$ cat config.mk
export PLATFORM = asap7
export DESIGN_NAME = if_stage
export DESIGN_NICKNAME = d
export VERILOG_FILES = /design/src/rtl/if_stage.sv
export SDC_FILE = /design/constraint.sdc
export NUM_CORES = 1
export LEC_CHECK = 0
export ABC_AREA = 0
export BUFFER_PORTS_ARGS = -buffer_cell BUFx3_ASAP7_75t_R
export CAP_MARGIN = 20
export CELL_PAD_IN_SITES_DETAIL_PLACEMENT = 0
export CELL_PAD_IN_SITES_GLOBAL_PLACEMENT = 1
export CORE_MARGIN = 1
export CORE_UTILIZATION = 44
export CORNER = BC
export CTS_CLUSTER_SIZE = 20
export DETAILED_ROUTE_END_ITERATION = 8
export GPL_TIMING_DRIVEN = 1
export HOLD_SLACK_MARGIN = 6.0
export PLACE_DENSITY_LB_ADDON = 0.1
export SYNTH_ARGS = -nofsm -noshare
export SYNTH_HDL_FRONTEND = slang
export SYNTH_SLANG_ARGS = --single-unit
$ cat constraint.sdc
# times in ps, capacitances in fF
create_clock -name clk -period 235 [get_ports clk]
set_input_delay 11.75 -clock clk [delete_from_list [all_inputs] [get_ports clk]]
set_output_delay 11.75 -clock clk [all_outputs]
set_load 0.5 [all_outputs]
$ cat src/rtl/if_stage.sv
// Instruction fetch stage: PC, imem handshake, IF/ID register; 1-cycle hit latency, PcStall holds PC and IF/ID.
// Optional IF_ALIGN_CHECK_EN: an odd redirect target raises sticky Err and halts; otherwise bit0 of PC is forced to 0.
module if_stage (
  input  logic        clk,
  input  logic        rst,
  input  logic        PcStall,
  input  logic        Redirect,
  input  logic [15:0] RedirectPc,
  input  logic        Halt,
  input  logic [15:0] ImemRdata,
  input  logic        ImemDone,
  output logic        ImemRd,
  output logic [15:0] ImemAddr,
  output logic [15:0] Instr,
  output logic [15:0] PcPlus2,
  output logic        Valid,
  output logic        Err
);

  localparam logic [15:0] NOP = 16'h0800;

  typedef enum logic [2:0] {S_FETCH, S_WAIT, S_HOLD, S_DRAIN, S_HALTED} state_t;

  state_t      state_q, state_d;
  logic [15:0] pc_q, pc_d;
  logic [15:0] buf_q, buf_d;
  logic [15:0] instr_q, instr_d;
  logic [15:0] pc_plus2_q, pc_plus2_d;
  logic [15:0] addr_q, addr_d;
  logic        valid_q, valid_d;
  logic        err_q, err_d;
  logic        rd_q, rd_d;
  logic        halt_pend_q, halt_pend_d;
  logic [15:0] pc_inc;
  logic [15:0] redir_pc;
  logic        redir_bad;
  logic        outstanding;

  always_comb begin
    pc_inc      = pc_q + 16'd2;
`ifdef IF_ALIGN_CHECK_EN
    redir_pc    = RedirectPc;
    redir_bad   = RedirectPc[0];
`else
    redir_pc    = {RedirectPc[15:1], 1'b0};
    redir_bad   = 1'b0;
`endif
    // A read still in flight must be drained before a new address may be issued.
    outstanding = ((state_q == S_WAIT) || (state_q == S_DRAIN)) && !ImemDone;

    state_d     = state_q;
    pc_d        = pc_q;
    buf_d       = buf_q;
    instr_d     = instr_q;
    pc_plus2_d  = pc_plus2_q;
    valid_d     = valid_q;
    err_d       = err_q;
    halt_pend_d = halt_pend_q;

    if (state_q != S_HALTED) begin
      if (Redirect) begin
        instr_d    = NOP;
        pc_plus2_d = 16'h0000;
        valid_d    = 1'b0;
        buf_d      = 16'h0000;
        if (redir_bad) begin
          err_d       = 1'b1;
          halt_pend_d = 1'b1;
          state_d     = outstanding ? S_DRAIN : S_HALTED;
        end else begin
          pc_d        = redir_pc;
          halt_pend_d = 1'b0;
          state_d     = outstanding ? S_DRAIN : S_FETCH;
        end
      end else if (Halt) begin
        instr_d     = NOP;
        pc_plus2_d  = 16'h0000;
        valid_d     = 1'b0;
        buf_d       = 16'h0000;
        halt_pend_d = 1'b1;
        state_d     = outstanding ? S_DRAIN : S_HALTED;
      end else begin
        case (state_q)
          S_FETCH, S_WAIT: begin
            if (ImemDone) begin
              if (!PcStall) begin
                instr_d    = ImemRdata;
                pc_plus2_d = pc_inc;
                valid_d    = 1'b1;
                pc_d       = pc_inc;
                state_d    = S_FETCH;
              end else begin
                buf_d   = ImemRdata;
                state_d = S_HOLD;
              end
            end else begin
              state_d = S_WAIT;
            end
          end
          S_HOLD: begin
            if (!PcStall) begin
              instr_d    = buf_q;
              pc_plus2_d = pc_inc;
              valid_d    = 1'b1;
              pc_d       = pc_inc;
              state_d    = S_FETCH;
            end
          end
          S_DRAIN: begin
            if (ImemDone) begin
              state_d = halt_pend_q ? S_HALTED : S_FETCH;
            end
          end
          default: ;
        endcase
      end
    end

    rd_d   = (state_d == S_FETCH) || (state_d == S_WAIT) || (state_d == S_DRAIN);
    // While draining, the abandoned read keeps its original address.
    addr_d = (state_d == S_DRAIN) ? addr_q : pc_d;
  end

  always_ff @(posedge clk) begin
    if (rst) begin
      state_q     <= S_FETCH;
      pc_q        <= 16'h0000;
      buf_q       <= 16'h0000;
      instr_q     <= NOP;
      pc_plus2_q  <= 16'h0000;
      valid_q     <= 1'b0;
      err_q       <= 1'b0;
      rd_q        <= 1'b1;
      addr_q      <= 16'h0000;
      halt_pend_q <= 1'b0;
    end else begin
      state_q     <= state_d;
      pc_q        <= pc_d;
      buf_q       <= buf_d;
      instr_q     <= instr_d;
      pc_plus2_q  <= pc_plus2_d;
      valid_q     <= valid_d;
      err_q       <= err_d;
      rd_q        <= rd_d;
      addr_q      <= addr_d;
      halt_pend_q <= halt_pend_d;
    end
  end

  assign ImemRd   = rd_q;
  assign ImemAddr = addr_q;
  assign Instr    = instr_q;
  assign PcPlus2  = pc_plus2_q;
  assign Valid    = valid_q;
  assign Err      = err_q;

endmodule

==> results of run 1 <==
-- per-stage QoR --
step	area (sq um)	util, %	hold slack (ps)
6_report	79.3	55.9	10.3
2_1_floorplan	63.4	-	18.9
5_1_grt	79.3	55.9	8.19
4_1_cts	79.3	55.9	8.03
3_3_place_gp	72.3	51.0	32.1
3_5_place_dp	72.3	51.0	32.0
-- layer usage --
layer  track usage, %  wire (um)  part of all wire, %
M2               20.9        592                   43
M3               16.2        624                   46
M4               2.38         94                  6.9
M5               3.27         53                  3.9
M6                  0          0                    0
M7                  0          0                    0
-- layout by cell type (no fill, tap or decap), types with 18 or more instances in the layout --
| master | count |
|---|---|
| AND2x2_ASAP7_75t_R | 36 |
| AO21x1_ASAP7_75t_R | 20 |
| AO32x1_ASAP7_75t_R | 29 |
| BUFx2_ASAP7_75t_R | 65 |
| BUFx3_ASAP7_75t_R | 104 |
| DFFHQNx1_ASAP7_75t_R | 86 |
| INVx1_ASAP7_75t_R | 71 |
| NAND2x1_ASAP7_75t_R | 48 |
| NOR2x1_ASAP7_75t_R | 38 |
| OA21x2_ASAP7_75t_R | 45 |
| OAI21x1_ASAP7_75t_R | 18 |
-- state kept, by name, summed over array words and instances, names as in the netlist --
signal	cells
Instr	16
PcPlus2	16
buf_q	16
pc_q	16
state_q	3
halt_pend_q	1
Valid	1
ImemRd	1
ImemAddr	16
-- worst paths after layout --
| path | endpoint | from | slack, ps |
|---|---|---|---|
| max reg2reg | pc_q[1]$_SDFF_PP0_ | state_q[1]$_SDFF_PP0_ | 8 |
| min reg2reg | halt_pend_q$_SDFFE_PP0P_ | halt_pend_q$_SDFFE_PP0P_ | 42 |
| max | pc_q[1]$_SDFF_PP0_ | state_q[1]$_SDFF_PP0_ | 8 |
| min | halt_pend_q$_SDFFE_PP0P_ | Halt | 10 |
-- worst min-delay path, delay by kind of cell --
| kind | cells | cell delay [ps] |
|---|---|---|
| buffers and inverters | 3 | 39 |
| AO/OA/AOI/OAI | 1 | 13 |
| AND/OR/NAND/NOR | 1 | 8 |
-- power by group --
group	total (mW)	switching (mW)	internal, mW
Combinational	0.240	0.120	0.120
Sequential	0.593	0.0156	0.577
Clock	0.439	0.194	0.245
-- cell usage after synthesis --
library cell	count	area [sq um]
AO221x1_ASAP7_75t_R	4	0.583
OAI22x1_ASAP7_75t_R	2	0.292
BUFx4f_ASAP7_75t_R	4	0.467
AO22x1_ASAP7_75t_R	2	0.262
OA211x2_ASAP7_75t_R	7	0.816
OR2x4_ASAP7_75t_R	1	0.117
TIELOx1_ASAP7_75t_R	1	0.0437
XNOR2x2_ASAP7_75t_R	3	0.481
AO21x1_ASAP7_75t_R	20	1.75
INVx1_ASAP7_75t_R	71	3.11
AND2x2_ASAP7_75t_R	36	3.15
BUFx6f_ASAP7_75t_R	2	0.292
INVx4_ASAP7_75t_R	1	0.0875
AND3x1_ASAP7_75t_R	6	0.525
OR4x1_ASAP7_75t_R	3	0.306
OR4x2_ASAP7_75t_R	1	0.117
NOR2x1_ASAP7_75t_R	38	3.32
NOR3x1_ASAP7_75t_R	2	0.321
AND4x1_ASAP7_75t_R	3	0.306
AO32x1_ASAP7_75t_R	29	3.38
NAND2x1_ASAP7_75t_R	48	4.20
NAND2x2_ASAP7_75t_R	1	0.146
AOI221x1_ASAP7_75t_R	1	0.204
AND3x4_ASAP7_75t_R	1	0.204
XOR2x2_ASAP7_75t_R	2	0.321
AOI211x1_ASAP7_75t_R	2	0.350
AOI21x1_ASAP7_75t_R	15	1.75
BUFx3_ASAP7_75t_R	3	0.262
OR3x1_ASAP7_75t_R	14	1.22
OR2x2_ASAP7_75t_R	9	0.787
OAI21x1_ASAP7_75t_R	18	2.10
OA21x2_ASAP7_75t_R	45	4.59
BUFx2_ASAP7_75t_R	29	2.11
DFFHQNx1_ASAP7_75t_R	86	25.1
AOI22x1_ASAP7_75t_R	1	0.146
OR5x1_ASAP7_75t_R	2	0.233
-- area by class of cell --
| type | count | area share (%) |
|---|---|---|
| Clock buffer | 15 | 2.85 |
| Inverter | 72 | 4.03 |
| Multi-Input combinational cell | 316 | 40.4 |
| Sequential cell | 86 | 31.6 |
| Tap cell | 88 | 3.24 |
| Tie cell | 1 | 0.0552 |
| Timing Repair Buffer | 171 | 17.8 |
-- cell families after synthesis --
group | Yosys count
compound gates | 146
xor+xnor | 5
buf+inv | 110
flops | 86
other cells | 1
simple gates | 165
==> metrics.json, run 1 <==
{
  "hold_buf_count_cts": {"value": 65},
  "clock.fmax": {"value": 4410, "unit": "MHz"},
  "dr_pass1_iterations": {"value": 3},
  "drt_drc_violations_left": {"value": 0},
  "cts.repair.resized": {"value": 0},
  "setup.worst_path.class": {"value": "flip-flop to flip-flop"},
  "critPathBufInv": {"value": 2},
  "start_kind": {"value": "flip-flop"},
  "postCtsSetupRepairBufs": {"value": 0},
  "num_antenna_cells": {"value": 0},
  "first_global_vias": {"value": 4673},
  "floorplan.rows": {"value": 44},
  "hp-class": {"value": "input port to flip-flop"},
  "reg2regPathDepth": {"value": 7},
  "initial_core_util": {"value": 44.7, "unit": "%"},
  "total_die_area": {"value": 196, "unit": "sq um"},
  "cts_buffers": {"value": 9},
  "via_total_after_detailed_routing": {"value": 4932},
  "worstPathCellList": {"value": "AND2x2 > AO21x1 > BUFx3 > AOI21x1 > AOI221x1 > BUFx2 > NOR2x1"},
  "die_height": {"value": 14.0, "unit": "um"},
  "tightestPinTransition": {"value": 126, "unit": "ps"},
  "vdd_ir_drop_max": {"value": 0.00462, "unit": "V"},
  "timing.final.hold_violations": {"value": 0},
  "netlist_instances": {"value": 513},
  "multi_input_logic_area": {"value": 32.0, "unit": "sq um"},
  "drv_cap": {"value": 0},
  "area_delta_synth_final": {"value": 24.9, "unit": "%"},
  "critical_path.max_fanout": {"value": 9},
  "final_antenna_net_count": {"value": 0},
  "period_needed": {"value": 227, "unit": "ps"},
  "buffer_ports.inserted": {"value": 86},
  "boundaryPins": {"value": 89},
  "total_power": {"value": 1.27, "unit": "mW"},
  "synth_adder_area_share": {"value": 0, "unit": "%"},
  "clock_sinks": {"value": 86},
  "wire_per_inst": {"value": 1.82, "unit": "um"},
  "synthSimpleGateAreaFrac": {"value": 23.6, "unit": "%"},
  "synth.net_count": {"value": 551},
  "layout_setup_ws": {"value": 8.28, "unit": "ps"},
  "finalClockSkew": {"value": 3.14, "unit": "ps"},
  "final-instance-count-excl-fill": {"value": 749},
  "critPathRequiredTime": {"value": 270, "unit": "ps"},
  "critPathSlowestCell": {"value": "DFFHQNx1_ASAP7_75t_R"},
  "tritoncts_clock_tree": {"value": "done"},
  "dp.cells": {"value": 669},
  "cell_chosen_for_the_clock_root": {"value": "BUFx4_ASAP7_75t_R"},
  "clock_slew_seen_by_the_registers_of_the_worst_setup_and_hold_paths": {"value": 20, "unit": "ps"},
  "worstSetupEndpointType": {"value": "flip-flop"},
  "synth.avg_cell_area": {"value": 0.124, "unit": "sq um"},
  "maxSlewHeadroom": {"value": 60.6, "unit": "%"},
  "power.static_leakage": {"value": 51.3, "unit": "nW"},
  "cts.htree.levels": {"value": 3},
  "worst_path_largest_cell_delay": {"value": 55, "unit": "ps"},
  "final_layout_net_count": {"value": 695},
  "slew_violations": {"value": 0},
  "core_area": {"value": 142, "unit": "sq um"},
  "fillers": {"value": 791},
  "global_route.usage.total": {"value": 8.73, "unit": "%"},
  "mappedNetlistArea": {"value": 63.4, "unit": "sq um"},
  "synth_seq_cells": {"value": 86},
  "setup_total_negative_slack": {"value": 0, "unit": "ps"},
  "layout.area.seq": {"value": 25.1, "unit": "sq um"},
  "timing.critical_path.max_delay_family": {"value": "compound AO/OA/AOI/OAI gates"},
  "crit_cells": {"value": 7},
  "via_per_inst": {"value": 6.58},
  "globalplace.congestion": {"value": 0.506},
  "grt_overflow_total": {"value": 0},
  "layout_cell_share_with_drive_strength_beyond_1": {"value": 44.3, "unit": "%"},
  "yosysUniqueCellTypes": {"value": 36},
  "die_x": {"value": 14.0, "unit": "um"},
  "drt_first_iter_violations": {"value": 83},
  "dpl_worst_slack": {"value": 5.94, "unit": "ps"},
  "worstPathArrival": {"value": 261, "unit": "ps"},
  "synth_comb_area_leader": {"value": "compound AO/OA/AOI/OAI gates"},
  "timing.final.setup_violations": {"value": 0},
  "worstHoldPathCells": {"value": 5},
  "detailedPlacementHpwl": {"value": 955, "unit": "um"},
  "clkLatencyLatePin": {"value": 48, "unit": "ps"},
  "cts-root-to-sink-buffers": {"value": 2},
  "synthesis.yosys.warnings": {"value": 1},
  "yosysSeqAreaShare": {"value": 39.5, "unit": "%"},
  "pwr_density_cell": {"value": 16000, "unit": "nW/um^2"},
  "outcome": {"value": "finished, final reports clean"},
  "synth_compound_area_share": {"value": 25.6, "unit": "%"},
  "grt_first_pass_wirelength": {"value": 2190, "unit": "um"},
  "final_min_period_over_clock_period": {"value": 96.5, "unit": "%"},
  "grt_start_max_net_pins": {"value": 45},
  "grt_setup_unrepaired": {"value": "false"},
  "yosys.area_share.xor_xnor": {"value": 1.26, "unit": "%"},
  "drt_wl_total": {"value": 1360, "unit": "um"}
}
Power figures use the tool's default switching activity.
==> run 2, diff against run 1 <==
BUFFER_PORTS_ARGS = -buffer_cell BUFx2_ASAP7_75t_R   (was -buffer_cell BUFx3_ASAP7_75t_R)
REMOVE_ABC_BUFFERS = 1   (was unset)
==> run 2 against run 1 <==
  * Worst setup slack gained 5.4 ps
  * Clock-buffer cell count shrank 1
  * Clock skew grew 0.065 ps
  * Cell area shrank 2.0%
  * Total power shrank 7.3%
  * Global-route usage grew 0.19 points
  * Cell count grew 0.27%
  * Non-clock buffer count grew 1
  * Critical endpoint is now ImemAddr[0]$_SDFFE_PP0N_
  * Largest power group unchanged
==> metrics.json, run 2 (synthesis gave the netlist of run 1 again) <==
{
  "first_global_vias": {"value": 4784},
  "critPathRequiredTime": {"value": 271, "unit": "ps"},
  "power.static_leakage": {"value": 48.6, "unit": "nW"},
  "wire_per_inst": {"value": 1.88, "unit": "um"},
  "setup_total_negative_slack": {"value": 0, "unit": "ps"},
  "setup.worst_path.class": {"value": "flip-flop to flip-flop"},
  "drt_drc_violations_left": {"value": 0},
  "total_power": {"value": 1.18, "unit": "mW"},
  "layout_cell_share_with_drive_strength_beyond_1": {"value": 44.5, "unit": "%"},
  "power_frac_clock": {"value": 29.9, "unit": "%"},
  "start_kind": {"value": "flip-flop"},
  "critical_path.max_fanout": {"value": 11},
  "sequentialPowerShare": {"value": 50.2, "unit": "%"},
  "holdWs": {"value": 7.78, "unit": "ps"},
  "grt_start_max_net_pins": {"value": 45},
  "die_height": {"value": 14.0, "unit": "um"},
  "cts_buffers": {"value": 9},
  "timing.final.setup_violations": {"value": 0},
  "mostFrequentLayoutCells": {"value": "BUFx2_ASAP7_75t_R (149), DFFHQNx1_ASAP7_75t_R (86), INVx1_ASAP7_75t_R (71)"},
  "outcome": {"value": "finished, final reports clean"},
  "initial_core_util": {"value": 44.7, "unit": "%"},
  "num_antenna_cells": {"value": 0},
  "fillers": {"value": 756},
  "die_x": {"value": 14.0, "unit": "um"},
  "drt_wl_total": {"value": 1420, "unit": "um"},
  "worstSetupEndpointType": {"value": "flip-flop"},
  "postCtsSetupRepairBufs": {"value": 0},
  "via_total_after_detailed_routing": {"value": 4940},
  "cts-root-to-sink-buffers": {"value": 2},
  "timing.final.hold_violations": {"value": 0},
  "pwr_density_cell": {"value": 15200, "unit": "nW/um^2"},
  "mostFrequentLayoutCell": {"value": "BUFx2_ASAP7_75t_R"},
  "detailedPlacementHpwl": {"value": 974, "unit": "um"},
  "cell_chosen_for_the_clock_root": {"value": "BUFx4_ASAP7_75t_R"},
  "final_antenna_net_count": {"value": 0},
  "grt_setup_unrepaired": {"value": "false"},
  "grt_overflow_total": {"value": 0},
  "drt_first_iter_violations": {"value": 150},
  "vdd_ir_drop_max": {"value": 0.00373, "unit": "V"},
  "globalplace.congestion": {"value": 0.525},
  "buffer_ports.inserted": {"value": 86},
  "global_route.usage.total": {"value": 8.92, "unit": "%"},
  "period_needed": {"value": 221, "unit": "ps"},
  "area_delta_synth_final": {"value": 22.4, "unit": "%"},
  "layout_setup_ws": {"value": 13.7, "unit": "ps"},
  "clock.fmax": {"value": 4520, "unit": "MHz"},
  "floorplan.rows": {"value": 44},
  "dpl_worst_slack": {"value": 18.8, "unit": "ps"},
  "boundaryPins": {"value": 89},
  "multi_input_logic_area": {"value": 32.0, "unit": "sq um"},
  "final_layout_net_count": {"value": 696},
  "grt_first_pass_wirelength": {"value": 2230, "unit": "um"},
  "clock_sinks": {"value": 86},
  "maxSlewHeadroom": {"value": 69.9, "unit": "%"},
  "cts.htree.levels": {"value": 3},
  "dr_pass1_iterations": {"value": 3},
  "drv_cap": {"value": 0},
  "tritoncts_clock_tree": {"value": "done"},
  "total_die_area": {"value": 196, "unit": "sq um"},
  "layout.area.seq": {"value": 25.1, "unit": "sq um"},
  "tightestPinTransition": {"value": 96.2, "unit": "ps"},
  "slew_violations": {"value": 0},
  "core_area": {"value": 142, "unit": "sq um"},
  "final_min_period_over_clock_period": {"value": 94.2, "unit": "%"},
  "swShare": {"value": 27.8, "unit": "%"},
  "power.share.combinational": {"value": 19.9, "unit": "%"},
  "hp-class": {"value": "input port to flip-flop"},
  "final_core_utilization": {"value": 54.8, "unit": "%"},
  "p_switching": {"value": 0.328, "unit": "mW"},
  "clkLatencyLatePin": {"value": 49, "unit": "ps"},
  "p_int": {"value": 0.850, "unit": "mW"},
  "via_per_inst": {"value": 6.58},
  "finalClockSkew": {"value": 3.20, "unit": "ps"},
  "clock_slew_seen_by_the_registers_of_the_worst_setup_and_hold_paths": {"value": 19, "unit": "ps"},
  "worstPathArrival": {"value": 257, "unit": "ps"}
}
[run 2: area by class of cell]
cell class	count	share of cell area [%]
tap	88	3.30
multi-input combinational	316	41.2
timing repair buffer	172	16.8
clock inverter	2	0.188
sequential	86	32.3
tie	1	0.0563
inverter	72	4.11
clock buffer	14	2.03
[run 2: what timing repair did]
action | 4_1_cts | 5_1_grt
resized for setup | 0 | 0
hold buffers | 61 | 1
hold endpoints to repair | 55 | 1
[run 2: critical path, stage by stage, from the launching register on]
cell and delay [ps]:
DFFHQNx1_ASAP7_75t_R 61, OR3x1_ASAP7_75t_R 28, AO221x1_ASAP7_75t_R 24, NAND2x1_ASAP7_75t_R 16, NOR3x1_ASAP7_75t_R 18, BUFx3_ASAP7_75t_R 24
OR3x1_ASAP7_75t_R 24, AOI21x1_ASAP7_75t_R 9
[run 2: worst paths after layout]
path                             from                  endpoint  slack [ps]  cells after the start
max reg2reg     state_q[0]$_SDFF_PP0_  ImemAddr[0]$_SDFFE_PP0N_          14                      7
min                     RedirectPc[3]  ImemAddr[3]$_SDFFE_PP0N_           8                      5
max             state_q[0]$_SDFF_PP0_  ImemAddr[0]$_SDFFE_PP0N_          14                      7
min reg2reg  halt_pend_q$_SDFFE_PP0P_  halt_pend_q$_SDFFE_PP0P_          41                      1
[run 2: metrics by stage]
step           instances  area [sq um]
6_report             751          77.7
3_3_place_gp         673          71.4
4_1_cts              750          77.6
2_1_floorplan        475          60.3
3_5_place_dp         673          71.4
5_1_grt              751          77.7
[run 2: power by group through the flow]
stage	Clock (mW)	Combinational (mW)	Sequential [mW]
finish	0.353	0.234	0.592
global route	0.372	0.245	0.592
CTS	0.356	0.235	0.592
detailed placement	0	0.211	0.613
global placement	0	0.210	0.613
floorplan	0	0.136	0.615
[run 2: layer usage]
layer / vias to the layer above / track usage, % / wire (um)
M1: 1991 / - / -
M2: 2660 / 19.4 / 560
M3: 234 / 18.3 / 698
M4: 55 / 2.66 / 108
M5: 0 / 3.06 / 46
M6: 0 / 0 / 0
M7: - / 0 / 0
==> run 3, diff against run 2 <==
RECOVER_POWER = 100   (was unset)
==> run 3 against run 2 <==
  * Clock skew hardly changed
  * Fmax is 0.25% higher
  * Combinational power hardly changed
  * Largest cell class unchanged
==> metrics.json, run 3 (synthesis gave the netlist of run 1 again) <==
{
  "worst_r2r_endpoint": {"value": "Instr[10]$_SDFFE_PP0P_"},
  "via_total_after_detailed_routing": {"value": 4913},
  "grt_first_pass_wirelength": {"value": 2230, "unit": "um"},
  "worstPathCellList": {"value": "NAND2x1 > OR2x2 > AO32x1 > INVx2 > AO32x1 > AND2x2"},
  "finalClockSkew": {"value": 3.17, "unit": "ps"},
  "clock_sinks": {"value": 86},
  "start_kind": {"value": "flip-flop"},
  "power.static_leakage": {"value": 48.2, "unit": "nW"},
  "multi_input_logic_area": {"value": 32.0, "unit": "sq um"},
  "initial_core_util": {"value": 44.7, "unit": "%"},
  "die_x": {"value": 14.0, "unit": "um"},
  "total_die_area": {"value": 196, "unit": "sq um"},
  "final_antenna_net_count": {"value": 0},
  "total_power": {"value": 1.18, "unit": "mW"},
  "r2r-start": {"value": "state_q[0]$_SDFF_PP0_"},
  "setup_total_negative_slack": {"value": 0, "unit": "ps"},
  "critPathSlowestCell": {"value": "DFFHQNx1_ASAP7_75t_R"},
  "critPathRequiredTime": {"value": 276, "unit": "ps"},
  "cts.htree.levels": {"value": 3},
  "hold-path-endpoint": {"value": "pc_q[8]$_SDFF_PP0_"},
  "worstPathArrival": {"value": 262, "unit": "ps"},
  "layout.area.seq": {"value": 25.1, "unit": "sq um"},
  "reg2regPathDepth": {"value": 6},
  "globalplace.congestion": {"value": 0.525},
  "slew_violations": {"value": 0},
  "cts.repair.resized": {"value": 0},
  "clock_slew_seen_by_the_registers_of_the_worst_setup_and_hold_paths": {"value": 19, "unit": "ps"},
  "mostFrequentLayoutCells": {"value": "BUFx2_ASAP7_75t_R (157), DFFHQNx1_ASAP7_75t_R (86), INVx1_ASAP7_75t_R (71)"},
  "final_min_period_over_clock_period": {"value": 93.9, "unit": "%"},
  "maxSlewHeadroom": {"value": 69.4, "unit": "%"},
  "worstHoldStart": {"value": "RedirectPc[8]"},
  "floorplan.rows": {"value": 44},
  "clock.fmax": {"value": 4530, "unit": "MHz"},
  "holdWs": {"value": 7.91, "unit": "ps"},
  "dr_pass1_iterations": {"value": 3},
  "cts-root-to-sink-buffers": {"value": 2},
  "fillers": {"value": 762},
  "buffer_ports.inserted": {"value": 86},
  "detailedPlacementHpwl": {"value": 974, "unit": "um"},
  "clkLatencyLatePin": {"value": 49, "unit": "ps"},
  "drt_first_iter_violations": {"value": 131},
  "die_height": {"value": 14.0, "unit": "um"},
  "r2r_slack": {"value": 14, "unit": "ps"},
  "vdd_ir_drop_max": {"value": 0.00373, "unit": "V"},
  "critical_path.max_fanout": {"value": 24},
  "worstHoldPathCells": {"value": 4},
  "mostFrequentLayoutCell": {"value": "BUFx2_ASAP7_75t_R"},
  "tritoncts_clock_tree": {"value": "done"},
  "final_layout_net_count": {"value": 696},
  "cell_chosen_for_the_clock_root": {"value": "BUFx4_ASAP7_75t_R"},
  "period_needed": {"value": 221, "unit": "ps"},
  "global_route.usage.total": {"value": 8.92, "unit": "%"},
  "drv_cap": {"value": 0},
  "drt_drc_violations_left": {"value": 0},
  "hp-class": {"value": "input port to flip-flop"},
  "via_per_inst": {"value": 6.54},
  "worst_path_largest_cell_delay": {"value": 63, "unit": "ps"},
  "wire_per_inst": {"value": 1.88, "unit": "um"},
  "pwr_density_cell": {"value": 15200, "unit": "nW/um^2"},
  "grt_start_max_net_pins": {"value": 45},
  "boundaryPins": {"value": 89},
  "tightestPinTransition": {"value": 97.9, "unit": "ps"},
  "grt_overflow_total": {"value": 0},
  "num_antenna_cells": {"value": 0},
  "timing.final.hold_violations": {"value": 0},
  "grt_setup_unrepaired": {"value": "false"},
  "setup.worst_path.class": {"value": "flip-flop to flip-flop"},
  "core_area": {"value": 142, "unit": "sq um"},
  "cts_buffers": {"value": 9},
  "outcome": {"value": "finished, final reports clean"},
  "timing.final.setup_violations": {"value": 0},
  "area_delta_synth_final": {"value": 22.2, "unit": "%"},
  "cpMostUsedCell": {"value": "AO32x1_ASAP7_75t_R"},
  "layout_cell_share_with_drive_strength_beyond_1": {"value": 44.3, "unit": "%"},
  "first_global_vias": {"value": 4784},
  "drt_wl_total": {"value": 1410, "unit": "um"},
  "worstSetupEndpointType": {"value": "flip-flop"}
}
## run 3: changes by cell type in the layout (fill, tap and decap cells not counted)
| cell | delta |
|---|---|
| BUFx2_ASAP7_75t_R | +8 |
| INVx4_ASAP7_75t_R | -1 |
| OR4x2_ASAP7_75t_R | -1 |
| INVx2_ASAP7_75t_R | +1 |
| OR4x1_ASAP7_75t_R | +1 |
| BUFx3_ASAP7_75t_R | -8 |
## run 3: per-stage QoR
| stage | setup WS [ps] | cell area (sq um) | util [%] | std cells |
|---|---|---|---|---|
| 2_1_floorplan | -42.5 | 60.3 | - | 475 |
| 3_3_place_gp | 20.1 | 71.4 | 50.4 | 673 |
| 3_5_place_dp | 18.8 | 71.4 | 50.4 | 673 |
| 4_1_cts | 15.7 | 77.6 | 54.7 | 750 |
| 5_1_grt | 6.55 | 77.5 | 54.7 | 751 |
| 6_report | 14.3 | 77.5 | 54.7 | 751 |
## run 3: worst max-delay path: cells and delay by family (launching register included)
| family | cells | cell delay [ps] |
|---|---|---|
| AOI/OAI and AO/OA | 2 | 57 |
| buffers and inverters | 1 | 30 |
| DFF | 1 | 63 |
| and+or+nand+nor | 3 | 57 |
## run 3: report_power, final
part	internal (mW)	leakage [nW]	switching, mW	total [mW]
Sequential	0.577	14.0	0.0144	0.592
Clock	0.161	1.32	0.192	0.353
Combinational	0.111	32.9	0.121	0.232
## run 3: worst max-delay path by stage
| stage | start | endpoint | slack (ps) | cells after the start |
|---|---|---|---|---|
| 3_5_place_dp | pc_q[5]$_SDFF_PP0_ | ImemAddr[11]$_SDFFE_PP0N_ | 19 | 6 |
| 6_report | state_q[0]$_SDFF_PP0_ | Instr[10]$_SDFFE_PP0P_ | 14 | 6 |
| 5_1_grt | state_q[0]$_SDFF_PP0_ | PcPlus2[2]$_SDFFE_PP0P_ | 7 | 6 |
| 2_1_floorplan | state_q[2]$_SDFF_PP0_ | Instr[0]$_SDFFE_PP0P_ | -42 | 6 |
| 3_3_place_gp | pc_q[5]$_SDFF_PP0_ | ImemAddr[11]$_SDFFE_PP0N_ | 20 | 6 |
| 4_1_cts | state_q[0]$_SDFF_PP0_ | ImemAddr[0]$_SDFFE_PP0N_ | 16 | 7 |
## run 3: layout make-up
cell class	instances	area share, %
Tie cell	1	0.0564
Multi-Input combinational cell	316	41.3
Timing Repair Buffer	172	16.7
Tap cell	88	3.31
Sequential cell	86	32.4
Inverter	72	4.08
Clock inverter	2	0.188
Clock buffer	14	2.03
## run 3: timing repair
action                    in CTS  in global routing
hold buffers                  61                  1
hold endpoints to repair      55                  1
setup buffers                  0                  0
## run 3: routing by layer
layer	vias to the layer above	wire, um	track usage [%]
M7	-	0	0
M6	0	0	0
M5	0	46	3.06
M4	53	110	2.66
M3	234	695	18.3
M2	2635	560	19.4
M1	1991	-	-
